$ cat src/rtl/port_tx_if.sv
// ---------------------------------------------------------------------------
// port_tx_if -- FIFO-side and line-side signal bundle for the port_tx block.
//
//   ptr_fifo_empty  pointer FIFO empty flag            (queue manager -> tx)
//   ptr_fifo_rd     pointer FIFO read strobe           (tx -> queue manager)
//   ptr_fifo_dout   frame descriptor, [11:0] = length  (queue manager -> tx)
//   data_fifo_rd    data FIFO read strobe              (tx -> queue manager)
//   data_fifo_dout  data FIFO byte                     (queue manager -> tx)
//   tx_dv/tx_sof/tx_eof/tx_data  outgoing byte stream  (tx -> MAC)
//
// modport master : the transmit engine (port_tx)
// modport slave  : the environment (FIFOs + MAC)
// ---------------------------------------------------------------------------
interface port_tx_if;
  logic        ptr_fifo_empty;
  logic        ptr_fifo_rd;
  logic [15:0] ptr_fifo_dout;
  logic        data_fifo_rd;
  logic [7:0]  data_fifo_dout;
  logic        tx_dv;
  logic        tx_sof;
  logic        tx_eof;
  logic [7:0]  tx_data;

  modport master (
    input  ptr_fifo_empty, ptr_fifo_dout, data_fifo_dout,
    output ptr_fifo_rd, data_fifo_rd, tx_dv, tx_sof, tx_eof, tx_data
  );

  modport slave (
    output ptr_fifo_empty, ptr_fifo_dout, data_fifo_dout,
    input  ptr_fifo_rd, data_fifo_rd, tx_dv, tx_sof, tx_eof, tx_data
  );
endinterface

$ cat src/rtl/port_tx.sv
// ---------------------------------------------------------------------------
// port_tx -- egress port transmit engine.
//
// Pops a frame descriptor from the pointer FIFO, then reads <len> bytes from
// the data FIFO and presents them as a contiguous tx_dv burst framed by
// tx_sof/tx_eof. An inter-frame gap of at least IFG cycles separates the last
// byte of one frame from the next pointer FIFO read.
//
// Ports
//   clk           clock, rising edge
//   rstn          asynchronous active-low reset
//   tx_en         high = a new frame may be started (sampled in IDLE only)
//   bus           port_tx_if.master (FIFO strobes/data, outgoing byte stream)
//   tx_frame_cnt  frames transmitted, wraps at 16 bits
//   busy          high whenever the engine is not IDLE
// ---------------------------------------------------------------------------
module port_tx #(
  parameter int IFG = 12
) (
  input  logic         clk,
  input  logic         rstn,
  input  logic         tx_en,
  port_tx_if.master    bus,
  output logic [15:0]  tx_frame_cnt,
  output logic         busy
);

  localparam logic [2:0] IDLE    = 3'd0;
  localparam logic [2:0] PTR_RD  = 3'd1;
  localparam logic [2:0] PTR_LAT = 3'd2;
  localparam logic [2:0] DATA    = 3'd3;
  localparam logic [2:0] GAP     = 3'd4;

  // GAP lasts IFG cycles; combined with the two-cycle read-to-output latency
  // this places the next pointer read exactly IFG cycles after tx_eof.
  localparam logic [7:0] GAP_LOAD = 8'(IFG - 1);

  logic [2:0]  state_reg;
  logic        armed_reg;
  logic        ptr_rd_reg;
  logic        data_rd_reg;
  logic [11:0] len_cnt_reg;
  logic [7:0]  gap_cnt_reg;

  logic        rd_d1_reg;
  logic        tx_dv_reg;
  logic        tx_sof_reg;
  logic        tx_eof_reg;
  logic [7:0]  tx_data_reg;
  logic [15:0] frame_cnt_reg;

  // Descriptor bits [15:12] carry no meaning for this block.
  logic        unused_desc_bits;
  assign unused_desc_bits = ^bus.ptr_fifo_dout[15:12];

  // -------------------------------------------------------------------------
  // Control FSM
  // -------------------------------------------------------------------------
  always_ff @(posedge clk or negedge rstn) begin
    if (!rstn) begin
      state_reg   <= IDLE;
      armed_reg   <= 1'b0;
      ptr_rd_reg  <= 1'b0;
      data_rd_reg <= 1'b0;
      len_cnt_reg <= 12'd0;
      gap_cnt_reg <= 8'd0;
    end else begin
      // armed_reg holds off the first decision by one edge after reset
      // release, so the first pointer read lands on the second edge at best.
      armed_reg <= 1'b1;
      case (state_reg)
        IDLE: begin
          if (armed_reg && tx_en && !bus.ptr_fifo_empty) begin
            ptr_rd_reg <= 1'b1;
            state_reg  <= PTR_RD;
          end
        end
        PTR_RD: begin
          ptr_rd_reg <= 1'b0;
          state_reg  <= PTR_LAT;
        end
        PTR_LAT: begin
          // Descriptor is valid now (one-cycle FIFO latency).
          len_cnt_reg <= bus.ptr_fifo_dout[11:0];
          if (bus.ptr_fifo_dout[11:0] == 12'd0) begin
            state_reg <= IDLE;
          end else begin
            data_rd_reg <= 1'b1;
            state_reg   <= DATA;
          end
        end
        DATA: begin
          // data_rd_reg is high for every DATA cycle; len_cnt_reg counts
          // the reads still to be issued including the current one.
          if (len_cnt_reg == 12'd1) begin
            data_rd_reg <= 1'b0;
            len_cnt_reg <= 12'd0;
            gap_cnt_reg <= GAP_LOAD;
            state_reg   <= GAP;
          end else begin
            len_cnt_reg <= len_cnt_reg - 12'd1;
          end
        end
        GAP: begin
          if (gap_cnt_reg == 8'd0) begin
            state_reg <= IDLE;
          end else begin
            gap_cnt_reg <= gap_cnt_reg - 8'd1;
          end
        end
        default: begin
          state_reg   <= IDLE;
          ptr_rd_reg  <= 1'b0;
          data_rd_reg <= 1'b0;
        end
      endcase
    end
  end

  // -------------------------------------------------------------------------
  // Output byte pipeline: read strobe at t, FIFO data at t+1, tx at t+2.
  // -------------------------------------------------------------------------
  always_ff @(posedge clk or negedge rstn) begin
    if (!rstn) begin
      rd_d1_reg     <= 1'b0;
      tx_dv_reg     <= 1'b0;
      tx_sof_reg    <= 1'b0;
      tx_eof_reg    <= 1'b0;
      tx_data_reg   <= 8'h00;
      frame_cnt_reg <= 16'd0;
    end else begin
      rd_d1_reg   <= data_rd_reg;
      tx_dv_reg   <= rd_d1_reg;
      // Frames are always separated by idle cycles, so the first byte is the
      // one not preceded by a valid byte, and the last byte is the one whose
      // read is not followed by another read.
      tx_sof_reg  <= rd_d1_reg & ~tx_dv_reg;
      tx_eof_reg  <= rd_d1_reg & ~data_rd_reg;
      tx_data_reg <= rd_d1_reg ? bus.data_fifo_dout : 8'h00;
      if (tx_eof_reg) begin
        frame_cnt_reg <= frame_cnt_reg + 16'd1;
      end
    end
  end

  assign bus.ptr_fifo_rd  = ptr_rd_reg;
  assign bus.data_fifo_rd = data_rd_reg;
  assign bus.tx_dv        = tx_dv_reg;
  assign bus.tx_sof       = tx_sof_reg;
  assign bus.tx_eof       = tx_eof_reg;
  assign bus.tx_data      = tx_data_reg;
  assign tx_frame_cnt     = frame_cnt_reg;
  assign busy             = (state_reg != IDLE);

endmodule

$ cat src/flat_wrapper.sv
// flat-port wrapper written by rule: the top's interface ports become plain ports
module port_tx_flat 
#(
  parameter int IFG = 12
)
  (clk, rstn, tx_en, tx_frame_cnt, busy, bus_ptr_fifo_empty, bus_ptr_fifo_dout, bus_data_fifo_dout, bus_ptr_fifo_rd, bus_data_fifo_rd, bus_tx_dv, bus_tx_sof, bus_tx_eof, bus_tx_data);
  port_tx_if bus_i ();
  input  logic clk;
  input  logic rstn;
  input  logic tx_en;
  output logic [15:0] tx_frame_cnt;
  output logic busy;
  input wire logic [$bits(bus_i.ptr_fifo_empty)-1:0] bus_ptr_fifo_empty;
  input wire logic [$bits(bus_i.ptr_fifo_dout)-1:0] bus_ptr_fifo_dout;
  input wire logic [$bits(bus_i.data_fifo_dout)-1:0] bus_data_fifo_dout;
  output wire logic [$bits(bus_i.ptr_fifo_rd)-1:0] bus_ptr_fifo_rd;
  output wire logic [$bits(bus_i.data_fifo_rd)-1:0] bus_data_fifo_rd;
  output wire logic [$bits(bus_i.tx_dv)-1:0] bus_tx_dv;
  output wire logic [$bits(bus_i.tx_sof)-1:0] bus_tx_sof;
  output wire logic [$bits(bus_i.tx_eof)-1:0] bus_tx_eof;
  output wire logic [$bits(bus_i.tx_data)-1:0] bus_tx_data;
  assign bus_i.ptr_fifo_empty = bus_ptr_fifo_empty;
  assign bus_i.ptr_fifo_dout = bus_ptr_fifo_dout;
  assign bus_i.data_fifo_dout = bus_data_fifo_dout;
  assign bus_ptr_fifo_rd = bus_i.ptr_fifo_rd;
  assign bus_data_fifo_rd = bus_i.data_fifo_rd;
  assign bus_tx_dv = bus_i.tx_dv;
  assign bus_tx_sof = bus_i.tx_sof;
  assign bus_tx_eof = bus_i.tx_eof;
  assign bus_tx_data = bus_i.tx_data;
  port_tx #(.IFG(IFG)) u_core (.clk(clk), .rstn(rstn), .tx_en(tx_en), .bus(bus_i), .tx_frame_cnt(tx_frame_cnt), .busy(busy));
endmodule
$ cat config.mk
export PLATFORM = ihp-sg13g2
export DESIGN_NAME = port_tx_flat
export DESIGN_NICKNAME = d
export VERILOG_FILES = /design/src/rtl/port_tx_if.sv /design/src/rtl/port_tx.sv /design/src/flat_wrapper.sv
export SDC_FILE = /design/constraint.sdc
export NUM_CORES = 1
export LEC_CHECK = 0
export BUFFER_PORTS_ARGS = -buffer_cell sg13g2_buf_2
export CAP_MARGIN = 20
export CELL_PAD_IN_SITES_DETAIL_PLACEMENT = 1
export CELL_PAD_IN_SITES_GLOBAL_PLACEMENT = 1
export CORE_UTILIZATION = 25
export DETAILED_ROUTE_END_ITERATION = 12
export GPL_TIMING_DRIVEN = 0
export PLACE_DENSITY = 0.58
export REMOVE_ABC_BUFFERS = 1
export SLEW_MARGIN = 40
export SYNTH_ARGS = -nofsm -noshare
export SYNTH_HDL_FRONTEND = slang
export SYNTH_SLANG_ARGS = --single-unit
$ cat constraint.sdc
create_clock -name clk -period 2.61 [get_ports clk]
set_input_delay 0 -clock clk [delete_from_list [all_inputs] [get_ports clk]]
set_output_delay 0 -clock clk [all_outputs]
set_load 0.03 [all_outputs]
Word-level counts from Yosys, hierarchy flattened

Index checks and enable logic that the tools add are counted.

Register bits after elaboration: 54
Latch bits: 0
Memory bits (writable): 0
ROM bits: 0
Output and inout port bits: 30
Word-level logic and storage cells: 62
Memories kept: 0

$add $sub $neg: 3
Multiply operators: 0
Divide/modulo/power cells: 0
$lt $le $gt $ge: 0
Equality and inequality tests: 10
Shift-type cells: 0
Mux-type cells: 16
Bitwise operators: 6
Reductions and logical operators: 15

Operators by type and width:

| kind                  | count |
|---|---|
| $mux 8                | 3 |
| $pmux 12 s2           | 1 |
| $add 16x1->16 const B | 1 |
| $pmux 8 s2            | 1 |
| $pmux 3 s5            | 1 |
| $eq 12x1->1 const B   | 1 |
| $logic_not 12->1      | 1 |
| $mux 12               | 1 |
| $sub 12x1->12 const B | 1 |
| $mux 3                | 3 |
| $reduce_and 3->1      | 3 |
| $logic_not 8->1       | 1 |
| $sub 8x1->8 const B   | 1 |
| $eq 3x2->1 const B    | 2 |
| $ne 2x1->1 const B    | 3 |
| $reduce_or 3->1       | 2 |
| $ne 2x2->1 const B    | 2 |
| $not 1->1             | 4 |
| $reduce_bool 2->1     | 2 |
| $eq 3x1->1 const B    | 1 |
| $eq 3x3->1 const B    | 1 |
| $logic_not 3->1       | 1 |
| $mux 1                | 3 |
| $pmux 1 s3            | 1 |
| 7 further kinds       | 9 |

Depth between registers and ports, before layout

Gate-level depths: netlist of run 1.

Depth in word-level cells: 4
Mapped depth: 6
Depth with buffers taken out: 4

Least setup slack after synthesis of run 1

OpenSTA, ideal clock, no wires.

Kind: reg-to-reg
Start: register u_core.tx_eof_reg, in the netlist u_core.bus.tx_eof
End: register u_core.frame_cnt_reg[11], in the netlist u_core.tx_frame_cnt[11]
Library setup time: 0.126 ns
Arrival time: 1.083 ns
Data required time: 2.484 ns
Path slack: 1.400 ns
Stages on the path, launching flop included: 5
Buffers on the path: 0
Cell sequence: dfrbpq_1 nand4_1 nor3_2 nand4_1 xnor2_1

RTL lines:

| what                     | RTL line       | RTL |
|---|---|---|
| start: declaration       | port_tx.sv:48  | `logic tx_eof_reg;` |
| start signal: assignment | port_tx.sv:138 | `tx_eof_reg <= rd_d1_reg & ~data_rd_reg;` |
| end signal: assignment   | port_tx.sv:141 | `frame_cnt_reg <= frame_cnt_reg + 16'd1;` |
| end: declaration         | port_tx.sv:50  | `logic [15:0] frame_cnt_reg;` |

Worst setup path after layout of run 1

Start: register u_core.state_reg[0]
End: register u_core.gap_cnt_reg[4]

Cells in the longest elaborated chain, start to end: 3
Elaborated cells on any way between the ends: 7
Classes of those cells: eq/ne (4); mux (1); reduce/logical (2)

Ends and longest elaborated chain:

| what                                         | RTL line       | RTL |
|---|---|---|
| start: declaration                           | port_tx.sv:38  | `logic [2:0] state_reg;` |
| start signal: assignment                     | port_tx.sv:61  | `state_reg <= IDLE;` |
| start signal: assignment                     | port_tx.sv:75  | `state_reg <= PTR_RD;` |
| start signal: assignment                     | port_tx.sv:80  | `state_reg <= PTR_LAT;` |
| $eq 3x3->1 or $eq 3x2->1 (tied branches)     | port_tx.sv:71  | `case (state_reg)` |
| $ne 2x2->1 (no line) (tied with other cells) | --             |  |
| $reduce_and 3->1 (no line)                   | --             |  |
| end signal: assignment                       | port_tx.sv:108 | `gap_cnt_reg <= gap_cnt_reg - 8'd1;` |
| end: declaration                             | port_tx.sv:43  | `logic [7:0] gap_cnt_reg;` |

Several ways; a longest one is shown, not always the timed one.
A chain may end at the register's enable or synchronous reset.

==> results of run 1 <==
[power by group through the flow]
| stage | Combinational (W) | Clock (W) | Sequential (W) |
|---|---|---|---|
| 3_3_place_gp | 0.0000438 | 0 | 0.00111 |
| 2_1_floorplan | 0.00000774 | 0 | 0.00112 |
| 3_5_place_dp | 0.0000477 | 0 | 0.00111 |
| 6_report | 0.0000645 | 0.000316 | 0.00109 |
| 5_1_grt | 0.0000704 | 0.000360 | 0.00109 |
| 4_1_cts | 0.0000653 | 0.000331 | 0.00109 |
[layout by cell type (no fill, tap or decap), drive strengths merged]
cell type and n:
dfrbpq 54, a21oi 9, or2 3, xor2 4
nor4 10, and3 3, mux2 4, a221oi 10
a21o 7, or4 5, and4 3, o21ai 15
tiehi 1, nand3b 1, dlygate4sd3 19, nand2 15
nand2b 8, nand3 8, nor2 12, xnor2 13
or3 1, and2 15, nand4 4, nor2b 4
nor3 13, a22oi 8, inv 16, buf 82
[cell families (layout without fill, tap and decap cells)]
group | Yosys count | count (layout) | synth area share [%]
buffers and inverters | 23 | 117 | 3.07
DFF | 54 | 54 | 56.6
muxes | 4 | 4 | 1.55
AOI/OAI and AO/OA | 49 | 49 | 11.5
xor gates and xnor gates | 17 | 17 | 5.28
other | 1 | 1 | 0.155
and+or+nand+nor | 105 | 105 | 21.8
[through the flow]
step	cells	setup slack, ns	utilization, %
3_3_place_gp	297	0.856	28.2
6_report	347	1.16	31.5
3_5_place_dp	317	1.19	29.0
5_1_grt	347	1.02	31.5
4_1_cts	347	1.16	31.5
2_1_floorplan	244	1.30	-
[Yosys cell counts (9+ instances only)]
master	count	share of area (%)
and2_1	15	2.9
a221oi_1	10	3.1
o21ai_1	15	2.9
nand2_1	15	2.3
xnor2_1	13	4.0
nor2_1	11	1.7
inv_1	14	1.6
a21oi_1	9	1.7
dfrbpq_1	54	57
nor4_1	9	2.1
nor3_1	11	2.1
[layer usage]
layer   vias up  share of wire (%)
Metal3        4                 48
Metal1     1129                  -
Metal5        -                  0
Metal4        0               0.20
Metal2     1041                 52
[worst register-to-register path, delay by kind of cell, from the launching register on]
kind	cells	stage delay, ns
DFF	1	0.20
and+or+nand+nor	3	0.70
AOI/OAI and AO/OA	1	0.10
buffers and inverters	2	0.34
[cell type report]
cell class	count	area (um2)
clock buffer	9	131
clock inverter	2	10.9
fill	1295	12400
inverter	14	76.2
multi-input combinational	175	1880
sequential	54	2650
tie	1	7.26
timing repair buffer	92	936
[worst max path at each step]
stage	end	cells after the start	from	slack (ns)
floorplan	u_core.gap_cnt_reg[4]$_DFFE_PN0P_	4	u_core.state_reg[2]$_DFFE_PN0P_	1.30
global placement	u_core.bus.data_fifo_rd$_DFFE_PN0P_	4	u_core.state_reg[2]$_DFFE_PN0P_	0.86
detailed placement	u_core.gap_cnt_reg[4]$_DFFE_PN0P_	6	u_core.state_reg[0]$_DFFE_PN0P_	1.19
CTS	u_core.gap_cnt_reg[4]$_DFFE_PN0P_	6	u_core.state_reg[0]$_DFFE_PN0P_	1.16
global route	u_core.gap_cnt_reg[4]$_DFFE_PN0P_	6	u_core.state_reg[0]$_DFFE_PN0P_	1.02
finish	u_core.gap_cnt_reg[4]$_DFFE_PN0P_	6	u_core.state_reg[0]$_DFFE_PN0P_	1.16
==> results.yml, run 1 <==
detailed_routing:
  wl_metal3_um: 4710
  wl_metal4_um: 20
  drtAntennaViolNets: 0
  first_pass_iters: 4
  routed_wl_um: 9890
  drt_iter0_markers: 102
  via_per_inst: 6.27
  vias: 2174
  drc_errors: 0
  wl_per_cell_um: 28.5
  wl_metal2_um: 5170
power:
  ir_drop_v: 0.00245
  switching_share_pct: 14.8
  total_power_w: 0.00148
  intPower_w: 0.00126
  switching_power_w: 0.000219
  p_per_area_mw_per_mm2: 260
  leakage_nw: 768
  p_clk_share_pct: 21.4
  share_comb_of_total_power_pct: 4.4
  p_seq_share_pct: 74.2
sta:
  slew_headroom_pct: 84.2
  timing.fmax_mhz: 690
  rsz0062_at_grt: "no"
  fin_crit_ns: 1.45
  finalSetupTns_ns: 0
  drv_fanout: 0
  whs_ns: 0.0358
  maxSlewViolCount: 0
  setup_viol: 0
  fin_crit_sh_pct: 55.5
  worst_pin_slew_ns: 0.396
  skew_ns: 0.00369
  hold_viol: 0
setup_path:
  worst_path_largest_cell_delay_ns: 0.30
  r2r-start: "u_core.state_reg[0]$_DFFE_PN0P_"
  crit_required_ns: 2.73
  cp_num_buf_inv: 2
  cp_cell_sequence: "buf_1 > buf_1 > nor2_1 > and3_1 > and2_1 > a21o_1"
  rr_worst_depth: 6
  rrSetupSlack_ns: 1.16
  cp_max_fo: 8
  r2r-end: "u_core.gap_cnt_reg[4]$_DFFE_PN0P_"
  worst_path_most_repeated_cell: "buf_1"
  cpLargestDelayFamily: "simple AND/OR/NAND/NOR gates"
  crit_type: "reg -> reg"
  cpMaxStageDelayCell: "nor2_1"
  worstSetupEndpointType: "flip-flop"
  startpoint_type: "flip-flop"
  crit_arrival_ns: 1.57
global_route:
  use_metal4_pct: 0
  use_metal2_pct: 11.1
  grt_max_degree: 9
  use_metal3_pct: 7.98
  grt_antenna_before_repair: 0
  grt.total_usage_pct: 4.69
  grt_pass1_wl_um: 15700
  grt_pass1_vias: 2373
  overflow: 0
  top_usage_layer: "Metal2"
placement:
  port_buffers: 53
  dp_hpwl_um: 7360
  placed_area_mm2: 0.00523
  gp_congestion: 0.490
min_path:
  hp-class: "in -> reg"
  whs_path_depth: 4
  hp-start: "bus_ptr_fifo_dout[0]"
  hold_path_end: "u_core.len_cnt_reg[0]$_DFFE_PN0P_"
floorplanning:
  taps: 0
  rows: 35
  ios: 58
  core_region_area_mm2: 0.0180
  chipHeight_um: 172
  start_util_pct: 25.9
  die_x_um: 172
  die-area_mm2: 0.0295
clocking:
  holdBufCountCts: 19
  htree_levels: 3
  cts_root_buf: "buf_4"
  tritoncts: "built"
  clk_latency_ns: 0.24
  cts.clk_slew.worst_paths_ns: 0.06
  cts_setup_buffers: 0
  postCtsResizedCells: 0
  cts_made_buffers: 9
  cts_buffer_depth: 2
  clkSinkCount: 54
cells_and_area:
  drive_gt1_share_pct: 19.0
  n_antenna_cell: 0
  fin_nets: 375
  areaGrowthSynthToFinish_pct: 21.6
  final_area_mm2: 0.00568
  largest_register_ffs: 16
yosys:
  synth_cell_types: 31
  syn_area_mm2: 0.00467
  synth_ff_type: "dfrbpq_1"
  syn_avg_cell_area_um2: 18.5
  synth_warnings: 1
  seq_area_frac_synth_pct: 56.6
  syn_inst: 253
  synth_seq_cells: 54
job:
  drv_cap: 0
run_status:
  status: "finished clean"
Power figures use the tool's default switching activity.
==> run 2: changes to the inputs <==
--- a/config.mk
+++ b/config.mk
@@ -5,6 +5,7 @@
 export SDC_FILE = /design/constraint.sdc
 export NUM_CORES = 1
 export LEC_CHECK = 0
+export ABC_AREA = 1
 export BUFFER_PORTS_ARGS = -buffer_cell sg13g2_buf_2
 export CAP_MARGIN = 20
 export CELL_PAD_IN_SITES_DETAIL_PLACEMENT = 1
@@ -12,7 +13,7 @@
 export CORE_UTILIZATION = 25
 export DETAILED_ROUTE_END_ITERATION = 12
 export GPL_TIMING_DRIVEN = 0
-export PLACE_DENSITY = 0.58
+export PLACE_DENSITY = 0.6
 export REMOVE_ABC_BUFFERS = 1
 export SLEW_MARGIN = 40
 export SYNTH_ARGS = -nofsm -noshare
==> constraint.sdc (replaced) <==
create_clock -name clk -period 1.5 [get_ports clk]
set_input_delay 0 -clock clk [delete_from_list [all_inputs] [get_ports clk]]
set_output_delay 0 -clock clk [all_outputs]
set_load 0.03 [all_outputs]
==> run 2 against run 1 <==
Against the previous run: sequential share of layout area shrank 0.14 points; final cell count grew 14%; critical path depth grew 5; clock-buffer cell count is the same; critical endpoint unchanged.
==> results.yml, run 2 <==
yosys:
  synth_top_area_share_pct: 59.5
  synth_seq_cells: 54
  yosys.area.top_type: "dfrbpq_1"
  syn_avg_cell_area_um2: 16.2
  synth.most_common_cell: "dfrbpq_1"
  synth_cell_types: 24
  synth_ff_type: "dfrbpq_1"
  seq_area_frac_synth_pct: 59.5
  syn_area_mm2: 0.00445
  synth.top_cells.by_count: "54 x dfrbpq_1, 47 x nand2_1, 45 x inv_1"
  syn_inst: 274
  synth_warnings: 1
  yosys-top-cells-area: "dfrbpq_1 60%, nand2_1 7.7%, inv_1 5.5%"
detailed_routing:
  routed_wl_um: 9120
  via_per_inst: 5.31
  drc_errors: 0
  drt_iter0_markers: 73
  vias: 2092
  drtAntennaViolNets: 0
  wl_per_cell_um: 23.1
  first_pass_iters: 4
setup_path:
  cpMaxStageDelayCell: "dfrbpq_2"
  r2r-start: "u_core.gap_cnt_reg[0]$_DFFE_PN0P_"
  startpoint: "u_core.gap_cnt_reg[0]$_DFFE_PN0P_"
  crit_arrival_ns: 1.54
  cp_num_buf_inv: 0
  rr_worst_depth: 11
  worst_path_largest_cell_delay_ns: 0.20
  startpoint_type: "flip-flop"
  rrSetupSlack_ns: 0.07
  cp_max_fo: 5
  worstSetupEndpointType: "flip-flop"
  r2r-end: "u_core.gap_cnt_reg[4]$_DFFE_PN0P_"
  crit_required_ns: 1.61
  cp_cell_sequence: "nor2_2 > nand2b_1 > nor2_2 > nand2_2 > nor2_2 > nand2b_1 > o21ai_1 > a21oi_2 > o21ai_1 > nand2_1 > o21ai_1"
  crit_type: "reg -> reg"
  cpLargestDelayFamily: "simple AND/OR/NAND/NOR gates"
floorplanning:
  rows: 34
  die-area_mm2: 0.0283
  chipHeight_um: 168
  core_region_area_mm2: 0.0171
  die_x_um: 168
  ios: 58
  start_util_pct: 26.0
  taps: 0
power:
  ir_drop_v: 0.00512
  p_per_area_mw_per_mm2: 821
  leakage_nw: 704
global_route:
  grt_pass1_vias: 2349
  grt_pass1_wl_um: 14700
  grt_antenna_before_repair: 0
  use_metal2_pct: 11.1
  use_metal4_pct: 0
  grt_max_degree: 9
  top_usage_layer: "Metal2"
  use_metal3_pct: 7.72
  grt.total_usage_pct: 4.61
  overflow: 0
min_path:
  hp-class: "in -> reg"
  hold_path_end: "u_core.state_reg[0]$_DFFE_PN0P_"
  whs_path_depth: 5
  hp-start: "tx_en"
cells_and_area:
  n_antenna_cell: 0
  final_common_cell: "buf_2"
  final_area_mm2: 0.00572
  areaGrowthSynthToFinish_pct: 28.7
  final_cells: 394
  fin_nets: 422
  largest_register_ffs: 16
  mostFrequentLayoutCells: "53 x buf_2, 49 x dfrbpq_1, 45 x inv_1, 45 x nand2_1, 37 x buf_1"
  drive_gt1_share_pct: 21.3
sta:
  setup_viol: 0
  drv_fanout: 0
  fin_crit_sh_pct: 95.6
  fin_crit_ns: 1.43
  rsz0062_at_grt: "yes"
  maxSlewViolCount: 0
  worst_pin_slew_ns: 0.280
  timing.fmax_mhz: 697
  skew_ns: 0.00630
  finalSetupTns_ns: 0
  slew_headroom_pct: 88.8
  hold_viol: 0
clocking:
  cts_made_buffers: 9
  tritoncts: "built"
  cts.clk_slew.worst_paths_ns: 0.05
  cts_buffer_depth: 2
  clk_latency_ns: 0.24
  cts_root_buf: "buf_4"
  clkSinkCount: 54
  htree_levels: 3
run_status:
  status: "finished clean"
placement:
  placed_area_mm2: 0.00500
  gp_congestion: 0.475
  port_buffers: 53
  dp_hpwl_um: 6730
  dpl.cell_count: 338
job:
  drv_cap: 0
[run 2: how the worst max path moves through the flow]
stage                                     endpoint  cells after the start
6_report         u_core.gap_cnt_reg[4]$_DFFE_PN0P_                     11
5_1_grt          u_core.gap_cnt_reg[4]$_DFFE_PN0P_                     11
4_1_cts        u_core.tx_frame_cnt[14]$_DFFE_PN0P_                      9
3_5_place_dp     u_core.gap_cnt_reg[6]$_DFFE_PN0P_                     11
3_3_place_gp     u_core.gap_cnt_reg[6]$_DFFE_PN0P_                     11
2_1_floorplan  u_core.tx_frame_cnt[15]$_DFFE_PN0P_                      8
[run 2: final cells by class]
type                    count  area, um2
clock buffers               9        131
clock inverters             2       10.9
fillers                  1253      11400
inverters                  45        252
multi-input cells         170       1540
flip-flops and latches     54       2650
tie cells                   1       7.26
repair buffers            113       1120
[run 2: routing by layer]
layer	wire length, um	share of wire [%]
Metal5	0	0
Metal2	4880	53
Metal4	5	0.055
Metal3	4240	46
[run 2: cell families after synthesis]
logic type | synth area share [%]
and+or+nand+nor | 20.7
DFF | 59.5
buffers and inverters | 6.20
AOI/OAI and AO/OA | 9.55
xor gates and xnor gates | 3.92
other | 0.163
[run 2: timing repair]
item,in CTS,in global routing
setup buffers,7,17
pin swaps,6,16
hold endpoints to repair,21,0
hold buffers,21,0
gates resized for setup,6,13
endpoints found under the setup margin,17,17
[run 2: worst min-delay path, cell delays in order]
cell and delay [ns]:
buf_2 0.06, nand2_1 0.04, o21ai_1 0.07, nand2_1 0.05, a21oi_1 0.03
[run 2: power by group]
group | internal [W] | total (W) | switching [W]
Combinational | 0.000524 | 0.00138 | 0.000852
Sequential | 0.00258 | 0.00278 | 0.000197
Clock | 0.000226 | 0.000545 | 0.000319
[run 2: metrics by stage]
step / utilization, % / hold slack [ns] / worst slack, ns / power, W
3_3_place_gp: 28.6 / 0.146 / -0.340 / 0.00399
5_1_grt: 33.5 / 0.00797 / -0.0524 / 0.00500
4_1_cts: 32.5 / 0.0128 / 0.00169 / 0.00467
6_report: 33.5 / 0.0204 / 0.0658 / 0.00470
3_5_place_dp: 29.3 / 0.150 / -0.398 / 0.00406
2_1_floorplan: - / 0.0794 / -0.0275 / 0.00358
==> run 3: changes to the inputs <==
--- a/config.mk
+++ b/config.mk
@@ -6,14 +6,14 @@
 export NUM_CORES = 1
 export LEC_CHECK = 0
 export ABC_AREA = 1
-export BUFFER_PORTS_ARGS = -buffer_cell sg13g2_buf_2
+export BUFFER_PORTS_ARGS = -buffer_cell sg13g2_buf_4
 export CAP_MARGIN = 20
 export CELL_PAD_IN_SITES_DETAIL_PLACEMENT = 1
 export CELL_PAD_IN_SITES_GLOBAL_PLACEMENT = 1
 export CORE_UTILIZATION = 25
 export DETAILED_ROUTE_END_ITERATION = 12
 export GPL_TIMING_DRIVEN = 0
-export PLACE_DENSITY = 0.6
+export PLACE_DENSITY_LB_ADDON = 0.1
 export REMOVE_ABC_BUFFERS = 1
 export SLEW_MARGIN = 40
 export SYNTH_ARGS = -nofsm -noshare
==> run 3 against run 2 <==
Against the previous run: non-clock buffer count rose by 11; die area did not move; global-route usage rose by 0.38 points; combinational power rose by 11%; sequential power barely moved; largest power group unchanged; highest routed layer unchanged.
==> results.yml, run 3 (synthesized netlist as in run 2, its figures left out) <==
placement:
  dp_hpwl_um: 7220
  port_buffers: 53
  placed_area_mm2: 0.00530
  gp_congestion: 0.454
detailed_routing:
  wl_metal3_um: 4500
  drc_errors: 0
  wl_metal2_um: 5630
  drt_iter0_markers: 60
  routed_wl_um: 10200
  wl_metal4_um: 28
  wl_per_cell_um: 25.1
  vias: 2159
  drtAntennaViolNets: 0
  via_per_inst: 5.33
  first_pass_iters: 4
global_route:
  grt_max_degree: 9
  grt_antenna_before_repair: 0
  overflow: 0
  grt_pass1_wl_um: 15600
  grt_pass1_vias: 2288
  grt.total_usage_pct: 4.99
sta:
  skew_ns: 0.00694
  drv_fanout: 0
  setup_viol: 0
  maxSlewViolCount: 0
  hold_viol: 0
  rsz0062_at_grt: "yes"
  fin_crit_ns: 1.43
  fin_crit_sh_pct: 95.3
  slew_headroom_pct: 88.4
  timing.fmax_mhz: 699
  worst_pin_slew_ns: 0.291
clocking:
  tritoncts: "built"
  clkSinkCount: 54
  cts_made_buffers: 9
  cts.clk_slew.worst_paths_ns: 0.05
  htree_levels: 3
  cts_root_buf: "buf_4"
  cts_buffer_depth: 2
  clk_latency_ns: 0.24
floorplanning:
  chipHeight_um: 168
  rows: 34
  ios: 58
  taps: 0
  core_region_area_mm2: 0.0171
  die-area_mm2: 0.0283
  die_x_um: 168
  start_util_pct: 26.0
setup_path:
  startpoint: "u_core.gap_cnt_reg[1]$_DFFE_PN0P_"
  cp_max_fo: 3
  crit_required_ns: 1.61
  worstSetupEndpoint: "u_core.gap_cnt_reg[4]$_DFFE_PN0P_"
  r2r-end: "u_core.gap_cnt_reg[4]$_DFFE_PN0P_"
  rr_worst_depth: 12
  r2r-start: "u_core.gap_cnt_reg[1]$_DFFE_PN0P_"
  crit_arrival_ns: 1.54
  crit_type: "reg -> reg"
  worstSetupEndpointType: "flip-flop"
  startpoint_type: "flip-flop"
  rrSetupSlack_ns: 0.07
power:
  total_power_w: 0.00486
  ir_drop_v: 0.00821
  p_per_area_mw_per_mm2: 796
  leakage_nw: 687
job:
  drv_cap: 0
cells_and_area:
  largest_register_ffs: 16
  n_antenna_cell: 0
  drive_gt1_share_pct: 22.5
  final_common_cell: "buf_4"
  mostFrequentLayoutCells: "64 x buf_4, 49 x dfrbpq_1, 46 x buf_1"
  areaGrowthSynthToFinish_pct: 37.4
  final_area_mm2: 0.00611
  fin_nets: 433
min_path:
  hp-class: "in -> reg"
run_status:
  status: "finished clean"
==> run 3: changes by cell type in the layout (fill, tap and decap cells not counted), moves of 3 or more <==
cell,previous run,this run
buf_4,11,64
buf_2,53,2
buf_1,37,46
inv_1,45,42
inv_2,1,4
==> run 3: metrics by stage <==
| stage | util [%] | TNS, ns | std cells | setup slack [ns] | hold slack [ns] |
|---|---|---|---|---|---|
| after CTS | 34.4 | 0 | 382 | 0.00803 | 0.0272 |
| after global placement | 30.3 | -4.40 | 323 | -0.458 | 0.148 |
| after global routing | 35.7 | -0.321 | 405 | -0.0728 | 0.0420 |
| after floorplan | - | -0.0576 | 270 | -0.0275 | 0.0794 |
| final | 35.7 | 0 | 405 | 0.0701 | 0.0345 |
| after detailed placement | 31.0 | -4.33 | 339 | -0.456 | 0.150 |
==> run 3: critical path: stages, from the launching register on <==
cell and delay (ns):
dfrbpq_2 0.20, nor2_2 0.07, nand2b_1 0.10, nor2_2 0.10
nand2_2 0.07, nor2_2 0.08, nand2b_1 0.11, o21ai_1 0.19
a21oi_2 0.11, buf_4 0.10, o21ai_1 0.06, nand2_1 0.08
o21ai_1 0.04
==> run 3: repair_timing <==
item	CTS	global route
endpoints found under the hold margin	21	0
setup endpoints to repair	17	19
pin swaps	7	16
hold buffers	21	0
setup buffers	12	23
resized for setup	7	16
==> run 3: final cells by class <==
cell class	count	area (um2)
inverters	45	258
tie cells	1	7.26
flip-flops and latches	54	2650
clock buffers	9	131
fillers	1223	11000
repair buffers	124	1490
multi-input cells	170	1550
clock inverters	2	10.9
==> run 3: power by group <==
part           switching [W]  internal, W  total [W]
combinational       0.000883     0.000649    0.00153
clock               0.000317     0.000226   0.000544
sequential          0.000206      0.00258    0.00279
==> run 3: worst min path at each step <==
stage                                startpoint                         endpoint  slack [ns]  cells after the start
after floorplan           bus_data_fifo_dout[6]  u_core.bus.tx_data[6]$_DFF_PN0_        0.08                      2
after global routing                      tx_en  u_core.state_reg[0]$_DFFE_PN0P_        0.04                      5
after global placement    bus_data_fifo_dout[2]  u_core.bus.tx_data[2]$_DFF_PN0_        0.15                      3
after CTS                                 tx_en  u_core.state_reg[0]$_DFFE_PN0P_        0.03                      5
after detailed placement  bus_data_fifo_dout[3]  u_core.bus.tx_data[3]$_DFF_PN0_        0.15                      3
final                                     tx_en  u_core.state_reg[0]$_DFFE_PN0P_        0.03                      5
==> run 3: routing by layer <==
layer	track usage (%)	part of all wire (%)	up-vias
Metal5	0	0	-
Metal2	12.2	55	974
Metal1	-	-	1175
Metal4	0	0.28	0
Metal3	8.21	44	10
